File: config.mk
export PLATFORM = ihp-sg13g2
export DESIGN_NAME = binary_to_bcd_seq
export DESIGN_NICKNAME = d
export VERILOG_FILES = /design/src/rtl/binary_to_bcd_seq.sv
export SDC_FILE = /design/constraint.sdc
export NUM_CORES = 1
export LEC_CHECK = 0
export BUFFER_PORTS_ARGS = -buffer_cell sg13g2_buf_2
export CAP_MARGIN = 20
export CORE_MARGIN = 22
export CORE_UTILIZATION = 50
export DETAILED_ROUTE_END_ITERATION = 10
export PLACE_DENSITY = 0.72
export SLEW_MARGIN = 20
export SYNTH_ARGS = -nofsm -noshare
export SYNTH_HDL_FRONTEND = slang
export SYNTH_SLANG_ARGS = --single-unit
export TNS_END_PERCENT = 50
File: constraint.sdc
create_clock -name clk -period 3.1 [get_ports clk]
set_clock_uncertainty 0.2 [all_clocks]
set_input_delay 0.31 -clock clk [delete_from_list [all_inputs] [get_ports clk]]
set_output_delay 0.31 -clock clk [all_outputs]
set_load 0.005 [all_outputs]
File: src/rtl/binary_to_bcd_seq.sv
// Sequential binary-to-BCD converter using shift-add-3 (double dabble).
// One magnitude bit enters the BCD scratch register per clock. A conversion
// takes N SHIFT cycles. It is followed by a single DONE cycle that carries the
// result-valid pulse. Signed inputs are converted as sign plus magnitude.
module binary_to_bcd_seq #(
  parameter int N      = 8,
  parameter int DIGITS = 3
) (
  input  logic                clk,
  input  logic                rst,
  input  logic                start,
  input  logic                signed_mode,
  input  logic [N-1:0]        bin,
  output logic                busy,
  output logic                done,
  output logic [4*DIGITS-1:0] bcd,
  output logic                neg
);

  // The counter reaches N on the final shift, so it needs room for N itself.
  localparam int CW = $clog2(N + 1);
  localparam int BW = 4 * DIGITS;

  typedef enum logic [1:0] {
    IDLE,
    SHIFT,
    DONE
  } state_t;

  state_t          state_q;
  logic [N-1:0]    mag_q;
  logic [BW-1:0]   digits_q;
  logic [CW-1:0]   cnt_q;
  logic            negNext_q;
  logic            busy_q;
  logic            done_q;
  logic [BW-1:0]   bcd_q;
  logic            neg_q;

  logic [BW-1:0]   digitsAdj;
  logic [BW-1:0]   digitsShift_d;
  logic [N-1:0]    magShift_d;
  logic [N-1:0]    magLoad_d;
  logic            negLoad_d;

  // Add 3 to each digit that is 5 or more, then shift the digits and magnitude left by one.
  always_comb begin
    digitsAdj = digits_q;
    for (int i = 0; i < DIGITS; i++) begin
      if (digits_q[4*i +: 4] >= 4'd5) begin
        digitsAdj[4*i +: 4] = digits_q[4*i +: 4] + 4'd3;
      end
    end
    digitsShift_d = {digitsAdj[BW-2:0], mag_q[N-1]};
    magShift_d    = mag_q << 1;
  end

  // Form the sign and magnitude at capture. The most negative value maps to 2^(N-1), and zero is never negative.
  always_comb begin
    negLoad_d = signed_mode & bin[N-1];
    magLoad_d = negLoad_d ? (N'(0) - bin) : bin;
  end

  // Control FSM and datapath registers. Every output comes straight from a flop.
  always_ff @(posedge clk or posedge rst) begin
    if (rst) begin
      state_q   <= IDLE;
      mag_q     <= '0;
      digits_q  <= '0;
      cnt_q     <= '0;
      negNext_q <= 1'b0;
      busy_q    <= 1'b0;
      done_q    <= 1'b0;
      bcd_q     <= '0;
      neg_q     <= 1'b0;
    end else begin
      case (state_q)
        IDLE, DONE: begin
          done_q <= 1'b0;
          if (start) begin
            mag_q     <= magLoad_d;
            negNext_q <= negLoad_d;
            digits_q  <= '0;
            cnt_q     <= '0;
            busy_q    <= 1'b1;
            state_q   <= SHIFT;
          end else begin
            state_q <= IDLE;
          end
        end
        SHIFT: begin
          digits_q <= digitsShift_d;
          mag_q    <= magShift_d;
          cnt_q    <= cnt_q + CW'(1);
          if (cnt_q == CW'(N - 1)) begin
            bcd_q   <= digitsShift_d;
            neg_q   <= negNext_q;
            busy_q  <= 1'b0;
            done_q  <= 1'b1;
            state_q <= DONE;
          end
        end
        default: begin
          busy_q  <= 1'b0;
          done_q  <= 1'b0;
          state_q <= IDLE;
        end
      endcase
    end
  end

  assign busy = busy_q;
  assign done = done_q;
  assign bcd  = bcd_q;
  assign neg  = neg_q;

endmodule

==> impl_metrics.ini, run 1 <==
[status]
outcome = finished, final reports clean

[yosys]
syn-cell-area_um2 = 3650
yosys.area.top_type_share = 0.551
synth_simple_gate_area_frac = 0.166
syn_inst = 217
synth-seq-cells = 41
synth.mux.area_fraction = 0.0249
syn_area_per_cell_um2 = 16.8
yosysWarningCount = 1
synth_top_area_cell = dfrbpq_1
synthTopCellsByArea = dfrbpq_1 (55%), o21ai_1 (8.0%), a21oi_1 (5.5%)
synth_comb_area_leader = compound AO/OA/AOI/OAI gates
yosysSeqAreaShare = 0.551
synth_compound_area_frac = 0.178
synth_cell_types = 25
synthXorXnorAreaFrac = 0.0319
synth_nets = 229

[sta]
slew_violations = 0
period_needed_ps = 1390
whs_ps = 92.9
hold_viol = 0
timing.setup.tns_ps = 0
worst_pin_slew_ps = 227
setup_violations = 0
fmax_mhz = 719
max_slew_margin = 0.909
drv_fanout = 0
fin_crit_sh = 0.449
layout_setup_ws_ps = 1710
rsz0062_at_grt = no

[critical_path]
reg2regPathDepth = 8
critPathCaptureType = register
worstSetupPathType = reg2reg
timing.rr.end = bcd[6]
critPathMaxFanout = 7
worstSetupStartpoint = cnt_q[0]
crit_path_end = bcd[6]
crit_arrival_ps = 1300
start_kind = register
rr_startpoint = cnt_q[0]
rrSetupSlack_ps = 1710
required_ps = 3010

[grt]
overflow = 0
grt_pass1_vias = 1613
grt_max_degree = 9
grtUsageTotal = 0.0523
antenna_found_initial = 0
grt_pass1_wl_um = 9430

[clocking]
post-cts-setup-buffers = 0
htreeDepth = 3
path_clk_slew_ps = 40
cts_tree = done
worstSkewPairLatency_ps = 220
cts_sinks = 41
cts_resized = 0
cts-buffers-inserted = 9
cts_max_path_buffers = 2
cts_root_buffer = buf_4
hold_buffers = 0

[placed_design]
gp_congestion = 0.493
dp_hpwl_um = 4380
io_buffer_count = 26
post-place-ws_ps = 1660

[die]
fp.dieH_um = 129
design.core.area_um2 = 7070
ios = 27
num_rows = 22
num_tap_cells = 0
dieWidth_um = 129
initial_core_util = 0.516
die-area_um2 = 16700

[cells_and_area]
multi_input_area_um2 = 1460
syn2layout_area_growth_pct = 12.2
antennaDiodeCount = 0
mostFrequentLayoutCell = dfrbpq_1
drive_gt1_frac = 0.157
regArea_um2 = 2010
final_cell_mix = dfrbpq_1 (41), o21ai_1 (32), nor2_1 (27)
n_fill_cell = 376
nNetsFinal = 275

[detailed_routing]
drcViolationCount = 0
ant_nets = 0
first_iter_violations = 74
drt-vias-per-instance = 5.99
wl_per_cell_um = 21.7
route.vias.total = 1604
totalWireLength_um = 5810
drt_first_pass_iters = 4

[pwr]
vdd_ir_drop_max_uv = 3540
p_per_area_nw_per_um2 = 455
leakagePower_nw = 207

[run]
drv_cap = 0

[hold_path]
min_path_type = reg2reg
## state kept, by name (all words and copies together), names as in the netlist
name / cells
neg: 1
busy: 1
state_q: 2
digits_q: 12
mag_q: 8
bcd: 12
cnt_q: 4
negNext_q: 1
## per-layer routing
layer,vias to the layer above,wire [um],GRT usage
Metal1,871,-,-
Metal3,19,2670,0.0810
Metal2,714,3080,0.135
Metal5,-,0,0
Metal4,0,68,0
## critical path, cell delays in order (launching register included)
cell,delay [ps]
dfrbpq_1,220
nand3_1,130
nor2_2,110
nand2_2,110
inv_4,60
buf_1,140
buf_1,170
nand2b_1,110
o21ai_1,40
## kinds of logic after synthesis
kind of cell,count (synthesis)
AND/OR/NAND/NOR,72
XOR/XNOR,8
AO/OA/AOI/OAI,68
buffers and inverters,23
multiplexers,5
flip-flops,41
## synthesized netlist by cell type
master    count
a21o_1        4
a21oi_1      22
a22oi_1      10
buf_1         4
buf_2         5
buf_8         1
dfrbpq_1     41
inv_1        12
inv_4         1
mux2_1        5
nand2_1      15
nand2_2       1
nand2b_1      7
nand3_1       7
nand3b_1      1
nor2_1       27
nor2_2        2
nor2b_1       1
nor2b_2       2
nor3_1        7
nor4_2        1
o21ai_1      32
or2_1         1
xnor2_1       6
xor2_1        2
## through the flow
stage / area (um2) / util / cells / power [mW]
2_1_floorplan: 3650 / - / 217 / 1.47
3_3_place_gp: 3920 / 0.555 / 252 / 1.63
3_5_place_dp: 3920 / 0.555 / 252 / 1.64
4_1_cts: 4090 / 0.579 / 268 / 1.88
5_1_grt: 4090 / 0.579 / 268 / 1.98
6_report: 4090 / 0.579 / 268 / 1.86
## power breakdown
group	switching [mW]	internal, mW
clock network	0.121	0.113
logic	0.275	0.222
registers	0.102	1.03
## layout make-up
class	instances	area share
Clock buffer	9	0.0319
Sequential cell	41	0.491
Clock inverter	7	0.00932
Timing Repair Buffer	45	0.0914
Multi-Input combinational cell	153	0.358
Inverter	13	0.0186
## worst min path at each step
stage              start        end  slack [ps]  cells after the start
2_1_floorplan  negNext_q  negNext_q          60                      2
3_3_place_gp   negNext_q  negNext_q          70                      2
3_5_place_dp      bcd[6]     bcd[6]          80                      2
4_1_cts           bin[7]   mag_q[7]          90                      3
5_1_grt           bin[7]   mag_q[7]          90                      3
6_report          bcd[6]     bcd[6]          90                      2
(Power assumes the default switching activity.)
==> run 2, diff against run 1 <==
==> constraint.sdc (replaced) <==
create_clock -name clk -period 1.4 [get_ports clk]
set_clock_uncertainty 0.2 [all_clocks]
set_input_delay 0.14 -clock clk [delete_from_list [all_inputs] [get_ports clk]]
set_output_delay 0.14 -clock clk [all_outputs]
set_load 0.005 [all_outputs]
==> run 2 against run 1 <==
  * Critical path depth decreased by 2
  * Highest routed layer is now Metal5
  * Largest power group unchanged
  * Combinational power up 130%
  * Global-route usage grew 0.38 points
  * Worst hold slack worse by 83 ps
==> impl_metrics.ini, run 2 (same netlist as run 1, synthesis figures left out) <==
[hold_path]
min_path_type = in2reg
min_from = signed_mode

[die]
fp.dieH_um = 129
initial_core_util = 0.516
ios = 27
design.core.area_um2 = 7070
num_tap_cells = 0
num_rows = 22
dieWidth_um = 129
die-area_um2 = 16700

[sta]
fmax_mhz = 745
rsz0062_at_grt = no
drv_fanout = 0
setup_violations = 0
fin_crit_sh = 0.959
layout_setup_ws_ps = 57.9
timing.setup.tns_ps = 0
worst_pin_slew_ps = 231
max_slew_margin = 0.908
slew_violations = 0
hold_viol = 0
period_needed_ps = 1340

[grt]
grt_max_degree = 9
grt_pass1_vias = 1681
grtUsageTotal = 0.0561
grt_pass1_wl_um = 10300
antenna_found_initial = 0
overflow = 0

[placed_design]
gp_congestion = 0.495
dp.cells = 254
io_buffer_count = 26
dp_hpwl_um = 4700
post-place-ws_ps = 137

[detailed_routing]
ant_nets = 0
wl_per_cell_um = 22.6
wl_metal3_um = 2760
first_iter_violations = 92
wl_metal4_um = 118
drcViolationCount = 0
metal2Wirelength_um = 3400
top_layer_used = Metal5
route.vias.total = 1683
drt-vias-per-instance = 6.03
drt_first_pass_iters = 5
totalWireLength_um = 6300

[cells_and_area]
instances_no_fill = 279
mostFrequentLayoutCell = dfrbpq_1
antennaDiodeCount = 0
final_cell_mix = dfrbpq_1 (41), o21ai_1 (32), buf_2 (28)
nNetsFinal = 286
drive_gt1_frac = 0.165
syn2layout_area_growth_pct = 17.6

[pwr]
p_per_area_nw_per_um2 = 974
leakagePower_nw = 198
vdd_ir_drop_max_uv = 6650

[clocking]
post-cts-setup-buffers = 0
worstSkewPairLatency_ps = 220
cts_max_path_buffers = 2
htreeDepth = 3
cts-buffers-inserted = 9
cts_root_buffer = buf_4
path_clk_slew_ps = 50
cts_tree = done
cts_sinks = 41

[run]
drv_cap = 0

[critical_path]
worstSetupPathType = in2reg
critPathMaxFanout = 4
worstSetupStartpoint = bin[0]
required_ps = 1310
critPathCaptureType = register
start_kind = input port
rr_startpoint = state_q[0]
crit_arrival_ps = 1260

[status]
outcome = finished, final reports clean
[run 2: cell types whose count changed in the layout (fill, tap and decap cells not counted), sizes merged]
cell | previous run | this run
buf | 54 | 56
dlygate4sd3 | 0 | 9
[run 2: area by class of cell]
cell class	count	area, um2
Clock buffer	9	131
Clock inverter	7	38.1
Fill cell	374	2780
Inverter	13	76.2
Multi-Input combinational cell	153	1460
Sequential cell	41	2010
Timing Repair Buffer	56	572
[run 2: report_power, final]
part | internal [mW] | total [mW] | switching, mW
combinational | 0.514 | 1.14 | 0.629
clock | 0.251 | 0.522 | 0.270
sequential | 2.28 | 2.51 | 0.235
[run 2: routing by layer]
metal   track usage  vias to the layer above
Metal5            0                        -
Metal4            0                        4
Metal1            -                      896
Metal3       0.0883                       30
Metal2        0.143                      753
[run 2: what timing repair did]
item / in CTS / in global routing
resized for setup: 0 / 0
hold buffers: 9 / 0
endpoints found under the hold margin: 8 / 0
[run 2: worst paths after layout]
path | endpoint | slack (ps) | cells past startpoint
setup / recovery | mag_q[6] | 60 | 6
hold / removal | mag_q[1] | 10 | 4
setup reg to reg | mag_q[7] | 70 | 4
hold reg to reg | negNext_q | 90 | 2
max in group asynchronous | bcd[5] | 630 | 4
min in group asynchronous | neg | 50 | 2
[run 2: through the flow]
step	power [mW]	util	hold WS [ps]	instance area, um2
finish	4.17	0.607	10.2	4290
global route	4.42	0.607	11.7	4290
CTS	4.20	0.607	2.20	4290
detailed placement	3.66	0.562	78.6	3970
global placement	3.64	0.562	72.3	3970
floorplan	3.25	-	54.9	3650
[run 2: worst max-delay path, stage by stage]
cell	delay (ps)
dlygate4sd3_1	360
buf_2	90
nor4_2	210
nand3_1	180
mux2_1	160
a21o_1	120
==> run 3, diff against run 2 <==
--- a/config.mk
+++ b/config.mk
@@ -7,6 +7,7 @@
 export LEC_CHECK = 0
 export BUFFER_PORTS_ARGS = -buffer_cell sg13g2_buf_2
 export CAP_MARGIN = 20
+export CORE_ASPECT_RATIO = 0.8
 export CORE_MARGIN = 22
 export CORE_UTILIZATION = 50
 export DETAILED_ROUTE_END_ITERATION = 10
==> run 3 against run 2 <==
  * Critical path type unchanged
  * Via count is 0.18% lower
  * Sequential cell count did not move
  * Clock-buffer cell count did not move
  * Final cell count increased by 1.1%
  * Power rose by 0.52%
  * Non-clock buffer count increased by 3
  * Largest cell class unchanged
  * Wire length rose by 2.4%
  * Sequential share of layout area shrank 0.39 points
  * Global-route usage about the same
  * Register-to-register slack gained 30 ps
  * Critical endpoint is now mag_q[1]
  * Clock power fell by 0.8%
==> impl_metrics.ini, run 3 (same netlist as run 1, synthesis figures left out) <==
[clocking]
htreeDepth = 3
path_clk_slew_ps = 40
worstSkewPairLatency_ps = 230
cts_sinks = 41
cts_max_path_buffers = 2
cts_tree = done
cts_root_buffer = buf_4
cts-buffers-inserted = 9
post-cts-setup-buffers = 0

[placed_design]
dp_hpwl_um = 4780
post-place-ws_ps = 149
io_buffer_count = 26
placed_area_um2 = 3960
gp_congestion = 0.504

[critical_path]
timing.rr.end = mag_q[7]
rr_startpoint = state_q[0]
required_ps = 1300
rrSetupSlack_ps = 100
start_kind = input port
critPathCaptureType = register
worstSetupPathType = in2reg
reg2regPathDepth = 5
critPathMaxFanout = 4
crit_arrival_ps = 1270

[hold_path]
min_path_type = in2reg
hold-path-endpoint = negNext_q
min_from = signed_mode
hold_depth = 3

[sta]
whs_ps = 14.5
setup_violations = 0
max_slew_margin = 0.908
fin_crit_sh = 0.977
fmax_mhz = 731
hold_viol = 0
layout_setup_ws_ps = 32.2
drv_fanout = 0
slew_violations = 0
rsz0062_at_grt = yes
period_needed_ps = 1370
worst_pin_slew_ps = 230

[detailed_routing]
route.vias.total = 1680
first_iter_violations = 112
totalWireLength_um = 6450
drcViolationCount = 0
drt-vias-per-instance = 5.96
ant_nets = 0
drt_first_pass_iters = 4
wl_per_cell_um = 22.9

[cells_and_area]
fin_area_um2 = 4330
nNetsFinal = 289
final_cell_mix = dfrbpq_1 (40), o21ai_1 (32), buf_2 (31)
antennaDiodeCount = 0
syn2layout_area_growth_pct = 18.7
drive_gt1_frac = 0.174
mostFrequentLayoutCell = dfrbpq_1
fin_util = 0.602

[grt]
grt_pass1_vias = 1702
antenna_found_initial = 0
grt_use_metal2 = 0.151
overflow = 0
grtUsageTotal = 0.0564
grt_use_metal4 = 0.000578
use_metal3 = 0.0837
grt_pass1_wl_um = 10500
top_usage_layer = Metal2
grt_max_degree = 9

[run]
drv_cap = 0

[pwr]
p_per_area_nw_per_um2 = 970
leakagePower_nw = 203
vdd_ir_drop_max_uv = 9570
p_total_mw = 4.20

[die]
design.core.area_um2 = 7190
num_rows = 20
num_tap_cells = 0
die-area_um2 = 16800
dieWidth_um = 139
initial_core_util = 0.507
ios = 27
fp.dieH_um = 120

[status]
outcome = finished, final reports clean
[run 3: cell count changes in the layout (fill, tap and decap cells not counted), sizes merged]
cell / before / now
dlygate4sd3: 9 / 12
[run 3: critical path: stages]
cell,delay [ps]
dlygate4sd3_1,350
buf_2,100
nand3_1,100
xor2_1,110
dlygate4sd3_1,400
o21ai_1,80
[run 3: power by group]
part / switching (mW) / total [mW] / internal [mW]
Combinational: 0.633 / 1.16 / 0.524
Sequential: 0.242 / 2.52 / 2.28
Clock: 0.267 / 0.518 / 0.251
[run 3: layout make-up]
type	instances	area (um2)
fillers	382	2860
flip-flops and latches	41	2010
multi-input cells	153	1460
repair buffers	59	610
clock buffers	9	131
inverters	13	76.2
clock inverters	7	38.1
[run 3: timing repair]
| action | CTS | global route |
|---|---|---|
| setup endpoints to repair | 0 | 2 |
| hold buffers | 12 | 0 |
| endpoints found under the hold margin | 11 | 0 |
| gates resized for setup | 0 | 2 |
[run 3: worst max path at each step]
stage | startpoint | end | cells after the start
final | bin[0] | mag_q[1] | 6
after global routing | bin[1] | mag_q[6] | 6
after CTS | state_q[0] | mag_q[7] | 5
after detailed placement | cnt_q[0] | bcd[7] | 7
after global placement | cnt_q[1] | neg | 6
after floorplan | rst | bcd[0] | 1
[run 3: per-stage QoR]
| step | cells | TNS (ps) |
|---|---|---|
| finish | 282 | 0 |
| global route | 282 | -0.396 |
| CTS | 282 | 0 |
| detailed placement | 254 | 0 |
| global placement | 254 | 0 |
| floorplan | 217 | 0 |
[run 3: routing by layer]
layer / share of wire / wire length [um]
Metal4: 0.020 / 130
Metal3: 0.43 / 2790
Metal5: 0 / 0
Metal2: 0.55 / 3530
